==> src/rtl/weighted_rr_arbiter.sv <==
// Weighted round-robin arbiter with registered one-hot grant, hold and fixed-priority fallback.
// A winner keeps the resource for max(weight,1) consecutive cycles unless it drops its request.
module weighted_rr_arbiter #(
    parameter int unsigned NUM_CLIENTS = 8,
    parameter int unsigned WEIGHT_W    = 4,
    parameter bit          CAN_HOLD    = 1'b1
) (
    input  logic                             clk,
    input  logic                             rst_n,
    input  logic [NUM_CLIENTS-1:0]           requests,
    input  logic [NUM_CLIENTS*WEIGHT_W-1:0]  weights,
    input  logic                             prio_mode,
    input  logic                             hold,
    output logic [NUM_CLIENTS-1:0]           grants,
    output logic                             grant_valid,
    output logic [$clog2(NUM_CLIENTS)-1:0]   grant_idx
);

    localparam int unsigned IDX_W = $clog2(NUM_CLIENTS);

    logic [IDX_W-1:0]       last_owner;
    logic [WEIGHT_W-1:0]    credit;

    logic                   hold_eff;
    logic                   owner_req;
    logic                   any_req;
    logic                   rr_found;
    logic [IDX_W-1:0]       rr_idx;
    logic [IDX_W-1:0]       fp_idx;
    logic [IDX_W-1:0]       cand;
    logic [IDX_W-1:0]       win_idx;
    logic [WEIGHT_W-1:0]    win_weight;
    logic [WEIGHT_W-1:0]    w_eff;

    logic [NUM_CLIENTS-1:0] grants_d;
    logic                   valid_d;
    logic [IDX_W-1:0]       idx_d;
    logic [IDX_W-1:0]       last_d;
    logic [WEIGHT_W-1:0]    credit_d;

    assign hold_eff  = CAN_HOLD && hold;
    assign owner_req = grant_valid && requests[grant_idx];
    assign any_req   = |requests;

    // Rotating search starting just past the last winner; the current owner comes last.
    always_comb begin
        rr_found = 1'b0;
        rr_idx   = '0;
        cand     = '0;
        for (int unsigned i = 0; i < NUM_CLIENTS; i++) begin
            cand = IDX_W'((32'(last_owner) + i + 32'd1) % NUM_CLIENTS);
            if (!rr_found && requests[cand]) begin
                rr_found = 1'b1;
                rr_idx   = cand;
            end
        end
    end

    always_comb begin
        fp_idx = '0;
        for (int i = int'(NUM_CLIENTS) - 1; i >= 0; i--) begin
            if (requests[i]) begin
                fp_idx = IDX_W'(i);
            end
        end
    end

    assign win_idx    = prio_mode ? fp_idx : rr_idx;
    assign win_weight = weights[32'(win_idx)*WEIGHT_W +: WEIGHT_W];
    assign w_eff      = (win_weight == '0) ? WEIGHT_W'(1) : win_weight;

    // Next-state decision: hold, then burst continuation, then fresh arbitration.
    always_comb begin
        valid_d  = grant_valid;
        idx_d    = grant_idx;
        last_d   = last_owner;
        credit_d = credit;
        if (owner_req && (hold_eff || credit != '0)) begin
            if (!hold_eff) begin
                credit_d = credit - WEIGHT_W'(1);
            end
        end else if (any_req) begin
            valid_d  = 1'b1;
            idx_d    = win_idx;
            last_d   = win_idx;
            credit_d = w_eff - WEIGHT_W'(1);
        end else begin
            valid_d  = 1'b0;
            idx_d    = '0;
            credit_d = '0;
        end
        grants_d = valid_d ? (NUM_CLIENTS'(1) << idx_d) : '0;
    end

    always_ff @(posedge clk) begin
        if (!rst_n) begin
            grants      <= '0;
            grant_valid <= 1'b0;
            grant_idx   <= '0;
            credit      <= '0;
            last_owner  <= IDX_W'(NUM_CLIENTS - 1);
        end else begin
            grants      <= grants_d;
            grant_valid <= valid_d;
            grant_idx   <= idx_d;
            credit      <= credit_d;
            last_owner  <= last_d;
        end
    end

endmodule

==> config.mk <==
export PLATFORM = ihp-sg13g2
export DESIGN_NAME = weighted_rr_arbiter
export DESIGN_NICKNAME = d
export VERILOG_FILES = /design/src/rtl/weighted_rr_arbiter.sv
export SDC_FILE = /design/constraint.sdc
export NUM_CORES = 1
export LEC_CHECK = 0
export ABC_AREA = 1
export CORE_MARGIN = 30
export CORE_UTILIZATION = 55
export CTS_CLUSTER_SIZE = 6
export DETAILED_ROUTE_END_ITERATION = 10
export DONT_BUFFER_PORTS = 1
export PLACE_DENSITY = 0.76
export SLEW_MARGIN = 20
export SYNTH_ARGS = -nofsm -noshare
export SYNTH_HDL_FRONTEND = slang
export SYNTH_SLANG_ARGS = --single-unit
==> constraint.sdc <==
create_clock -name clk -period 4.4 [get_ports clk]
set_clock_uncertainty 0.1 [all_clocks]
set_input_delay 0.44 -clock clk [delete_from_list [all_inputs] [get_ports clk]]
set_output_delay 0.44 -clock clk [all_outputs]
set_load 0.05 [all_outputs]
**Word-level counts from Yosys, hierarchy flattened**

Cells that the tools add are included.

- Bits in registers: 19
- Output and inout bits: 12
- Input port bits: 44

- Add/sub/neg operators: 16
- Multiplexer cells: 50
- Bitwise gates (word level): 1
- Shifts and indexed selects: 2
- Equality and inequality tests: 1
- Reduce and logical (&&, ||, !) cells: 22
- Order comparisons: 9

Operators with widths:

| kind | count |
|---|---|
| 3-bit 2-to-1 mux | 19 |
| 3-bit by 4-bit < comparator with 1-bit output, second input constant | 9 |
| 32-bit by 6-bit variable part select with 4-bit output | 1 |
| 1-bit binary-select mux with 3-bit select | 9 |
| 3-bit by 1-bit adder with 3-bit output, second input constant | 8 |
| 1-bit 2-to-1 mux | 18 |
| 4-bit 2-to-1 mux | 4 |
| 3-bit adder, second input constant | 4 |
| 1-bit logical AND | 9 |
| 8-bit OR reduction | 1 |
| 1-bit by 3-bit << shifter with 8-bit output, first input constant | 1 |
| 4-bit by 1-bit subtractor with 4-bit output, second input constant | 2 |
| 1-bit zero test | 7 |
| 3-bit by 2-bit adder with 3-bit output, second input constant | 2 |
| 4-bit zero test | 1 |
| 2-bit AND reduction | 2 |
| 4-bit nonzero test | 1 |
| 2-bit inequality test, second input constant | 1 |
| 1-bit logical OR | 1 |
| 1-bit NOT | 1 |

**Logic depth before layout (Yosys ltp)**

- Word-level depth: 32
- Mapped depth: 26

**Least setup slack after synthesis**

Ideal clock, no wire load.

- Kind: input to register
- Start point: input requests[7]
- End point: register credit[2]
- Stages on the path: 22
- Path buffers: 1
- Slack: 1996 ps
- Library setup time: 120 ps
- Arrival: 2185 ps
- Required time: 4180 ps
- Path through: inv_1 -> nand2_1 -> nand2_1 -> nand2_1 -> nand3_1 -> nand2_2 -> a21oi_2 -> nand3_1 -> nor3_1 -> nor3_1 -> nand2_1 -> nand3_1 -> nand2_2 -> buf_8 -> a21oi_2 -> o21ai_1 -> nand2_2 -> nor3_2 -> nor2_1 -> nor2b_1 -> nor2b_1 -> nor2b_1

- Longest elaborated chain between the ends: 31
- Elaborated cells between the ends (all ways): 66

Ends and longest elaborated chain:

| what | line | RTL |
|---|---|---|
| from (decl) | 10 | `input logic [NUM_CLIENTS-1:0] requests,` |
| 1-bit binary-select mux with 3-bit select | 52 | `if (!rr_found && requests[cand]) begin` |
| 1-bit 2-to-1 mux (not written as such) | 52 |  |
| 1-bit 2-to-1 mux | 52 |  |
| 1-bit zero test | 52 |  |
| 1-bit logical AND | 52 |  |
| 1-bit 2-to-1 mux | 52 |  |
| 1-bit zero test | 52 |  |
| 1-bit logical AND | 52 |  |
| [15 not listed] | n/a |  |
| 3-bit 2-to-1 mux | 52 |  |
| 3-bit 2-to-1 mux | 68 | `assign win_idx = prio_mode ? fp_idx : rr_idx;` |
| 32-bit by 6-bit variable part select with 4-bit output | 69 | `assign win_weight = weights[32'(win_idx)*WEIGHT_W +: WEIGHT_W];` |
| 4-bit zero test | 70 | `assign w_eff = (win_weight == '0) ? WEIGHT_W'(1) : win_weight;` |
| 4-bit 2-to-1 mux | 70 |  |
| 4-bit by 1-bit subtractor with 4-bit output | 86 | `credit_d = w_eff - WEIGHT_W'(1);` |
| 4-bit 2-to-1 mux | 82 | `end else if (any_req) begin` |
| 4-bit 2-to-1 mux | 78 | `if (owner_req && (hold_eff \|\| credit != '0)) begin` |
| to (signal assigned) | 106 | `credit <= credit_d;` |
| to (decl) | 22 | `logic [WEIGHT_W-1:0] credit;` |

Several ways; a longest one is shown, not always the timed one. The select of a mux whose other input is x is not followed.
A chain may end at the register's enable or synchronous reset.

**Final worst setup path**

- Start point: register last_owner[0]
- End point: register credit[2]

- Longest elaborated chain between the ends: 32
- Elaborated cells between the ends (all ways): 66

Ends and longest elaborated chain:

| what | line | RTL |
|---|---|---|
| from (decl) | 21 | `logic [IDX_W-1:0] last_owner;` |
| from (signal assigned) | 101 | `last_owner <= IDX_W'(NUM_CLIENTS - 1);` |
| from (signal assigned) | 107 | `last_owner <= last_d;` |
| branches (longest 24 deep; another with 3-bit by 1-bit adder with 3-bit output) | n/a |  |
| 3-bit 2-to-1 mux (*) | 52 |  |
| 3-bit 2-to-1 mux (*) | 68 |  |
| 32-bit by 6-bit variable part select with 4-bit output (*) | 69 |  |
| 4-bit zero test | 70 |  |
| 4-bit 2-to-1 mux (*) | 70 |  |
| 4-bit by 1-bit subtractor with 4-bit output (*) | 86 |  |
| 4-bit 2-to-1 mux (*) | 82 |  |
| 4-bit 2-to-1 mux (*) | 78 |  |

Mark *: on every way between the ends. The select of a mux whose other input is x is not followed.

==> impl_metrics.ini <==
[clock_network]
htreeDepth = 2
cts_root_buf = buf_4
clkTransAtPathRegs_ns = 0.04
cts.path.max_buffers = 2
postCtsResizedCells = 0
clkSinkCount = 19
insertion_delay_ns = 0.18
postCtsHoldBufs = 0
cts_tree = built
postCtsSetupRepairBufs = 0
numCtsBuffers = 5

[critical_path]
r2r_slack_ns = 1.33
startpoint_type = register
worstPathRequired_ns = 4.37
critPathBufInv = 3
timing.rr.end = credit[2]$_SDFFE_PN0P_
path_cells = buf_1 -> xnor2_1 -> nand2_1 -> nand3_1 -> nand2_2 -> a21oi_2 -> nand3_1 -> nor3_1 -> nor3_1 -> nand2_1 -> nand3_1 -> nand2_2 -> buf_1 -> inv_1 -> nand2_1 -> nand3_1 -> nand2_1 -> nand2_2 -> nor3_2 -> nor2_1 -> nor2b_1 -> nor2b_1 -> nor2b_1
crit_path_max_incr_delay_ns = 0.25
startpoint = last_owner[0]$_SDFFE_PN1P_
cp_top_family = simple AND/OR/NAND/NOR gates
crit_end = credit[2]$_SDFFE_PN0P_
cp.depth = 23
reg2reg_from = last_owner[0]$_SDFFE_PN1P_
critPathKind = reg -> reg
cp_slowest_cell = dfrbpq_1
ff2ff_path_depth = 23
critPathArrivalTime_ns = 3.04
critPathMaxFanout = 8
critPathCaptureType = register

[routing]
drt_wl_total_mm = 8.22
drt_iter0_markers = 113
vias = 2127
vias_per_cell = 5.75
wl_per_cell_um = 22.2
drtPass1Iterations = 4
postRouteAntennaNets = 0
drc = 0
wl_metal4_um = 283
wirelength_metal2_mm = 4.27
metal3WireLength_mm = 3.67

[place]
gp_congestion = 0.542
hpwl_mm = 7.15
io_buffers = 0

[layout]
register_area_um2 = 931
final_nets = 415
multiInputGateArea_um2 = 2360
diodes = 0
area_growth_pct = 4.29
fillers = 415
drive_above_1_share_pct = 3.51

[flow_run]
maxCapViolCount = 0

[synth]
ys_seq_area_share_pct = 25.6
syn-mean-instance-area_um2 = 10.5
syn-cell-area_um2 = 3630
ys_seq_elements = 19
synthCells = 345
synth_cell_types = 27
synth_warnings = 1

[sta]
worstMarginPinSlew_ns = 0.298
hold_viol_final = 0
finalSetupViolCount = 0
relSlewSlack_pct = 88.1
setup_tns_ns = 0
fin_crit_sh_pct = 69.8
rsz0062_at_grt = no
post-route-min-period_ns = 3.07
slew_viol_final = 0
max_freq_ghz = 0.326
fanout_violations = 0

[grt]
antenna_found_initial = 0
track_usage_pct = 5.57
gr-total-overflow = 0
grt_pass1_wl_mm = 12.8
grt_pass1_vias = 2138
grt_max_degree = 9

[run_status]
outcome = finished, final reports clean

[floorplan]
boundaryPins = 56
die_h_um = 141
row_count = 21
taps = 0
core_area_um2 = 6400
initial_core_util_pct = 56.8
die-area_um2 = 20000
dieWidth_um = 141

[hold_path]
hp-class = in -> reg
min-delay-start = rst_n
==> layout make-up <==
type	count	area share, %
clock inverters	1	0.144
multi-input cells	276	62.2
inverters	43	6.18
tie cells	19	3.64
flip-flops and latches	19	24.6
clock buffers	5	1.91
repair buffers	7	1.34
==> layer usage <==
metal	track usage (%)	part of all wire [%]	vias to the layer above
Metal1	-	-	1147
Metal2	13.5	52	929
Metal3	9.09	45	51
Metal4	0.160	3.4	0
Metal5	0	0	-
==> through the flow <==
| step | cell area (um2) | setup slack [ns] | instances | utilization [%] | hold slack, ns |
|---|---|---|---|---|---|
| 2_1_floorplan | 3760 | 2.00 | 363 | - | 0.220 |
| 3_3_place_gp | 3710 | 1.50 | 364 | 58.0 | 0.236 |
| 3_5_place_dp | 3710 | 1.39 | 364 | 58.0 | 0.241 |
| 4_1_cts | 3790 | 1.37 | 370 | 59.2 | 0.240 |
| 5_1_grt | 3790 | 1.04 | 370 | 59.2 | 0.238 |
| 6_report | 3790 | 1.33 | 370 | 59.2 | 0.244 |
==> layout by cell type, fill, tap and decap left out, types with 2 or more instances in the layout <==
cell type / netlist / final
a21oi_1: 21 / 21
a21oi_2: 2 / 2
and2_1: 3 / 3
buf_1: 1 / 7
buf_4: 0 / 5
dfrbpq_1: 19 / 19
inv_1: 43 / 44
nand2_1: 98 / 98
nand2_2: 3 / 3
nand2b_1: 9 / 9
nand3_1: 41 / 41
nand3b_1: 2 / 2
nor2_1: 32 / 32
nor2b_1: 13 / 13
nor3_1: 10 / 10
o21ai_1: 28 / 28
tiehi: 1 / 19
xnor2_1: 6 / 6
xor2_1: 2 / 2
==> sequential cells by signal, indices dropped and copies added, names as in the netlist <==
register	cells
grants	8
credit	4
grant_idx	3
last_owner	3
grant_valid	1
==> synthesized netlist by cell type <==
| master | number | area (um2) |
|---|---|---|
| or2_1 | 1 | 9.07 |
| buf_8 | 1 | 23.6 |
| buf_2 | 3 | 27.2 |
| mux2_1 | 1 | 18.1 |
| nand3b_1 | 2 | 25.4 |
| nor2_1 | 32 | 232 |
| inv_1 | 43 | 234 |
| nand2_1 | 98 | 711 |
| nand2b_1 | 9 | 81.6 |
| nor3_2 | 1 | 16.3 |
| dfrbpq_1 | 19 | 931 |
| xor2_1 | 2 | 29.0 |
| nor2b_2 | 1 | 12.7 |
| nor2b_1 | 13 | 118 |
| xnor2_1 | 6 | 87.1 |
| a21oi_2 | 2 | 29.0 |
| nor3_1 | 10 | 90.7 |
| buf_1 | 1 | 7.26 |
| and2_1 | 3 | 27.2 |
| nor4_1 | 1 | 10.9 |
| a21oi_1 | 21 | 191 |
| nand3_1 | 41 | 372 |
| nand2_2 | 3 | 32.7 |
| o21ai_1 | 28 | 254 |
| buf_16 | 1 | 45.4 |
| nor2_2 | 1 | 10.9 |
| tiehi | 1 | 7.26 |
==> cells by family (layout without fill, tap and decap cells) <==
group	after synthesis	count (layout)	synth area share (%)
AND/OR/NAND/NOR	216	216	48.2
AO/OA/AOI/OAI	51	51	13.0
buffers and inverters	49	56	9.29
flip-flops	19	19	25.6
XOR/XNOR	8	8	3.20
other	1	19	0.200
multiplexers	1	1	0.499
==> worst min path at each step <==
stage                                        end  slack [ns]  cells after the start
after floorplan           credit[3]$_SDFFE_PN0P_        0.22                      2
after global placement    credit[3]$_SDFFE_PN0P_        0.24                      2
after detailed placement  credit[3]$_SDFFE_PN0P_        0.24                      2
after CTS                 credit[3]$_SDFFE_PN0P_        0.24                      2
after global routing      credit[3]$_SDFFE_PN0P_        0.24                      2
final                     credit[3]$_SDFFE_PN0P_        0.24                      2
Power is left out: the tool's default activity adds up to more than one toggle a clock period on the data nets, which glitch-free logic cannot reach.
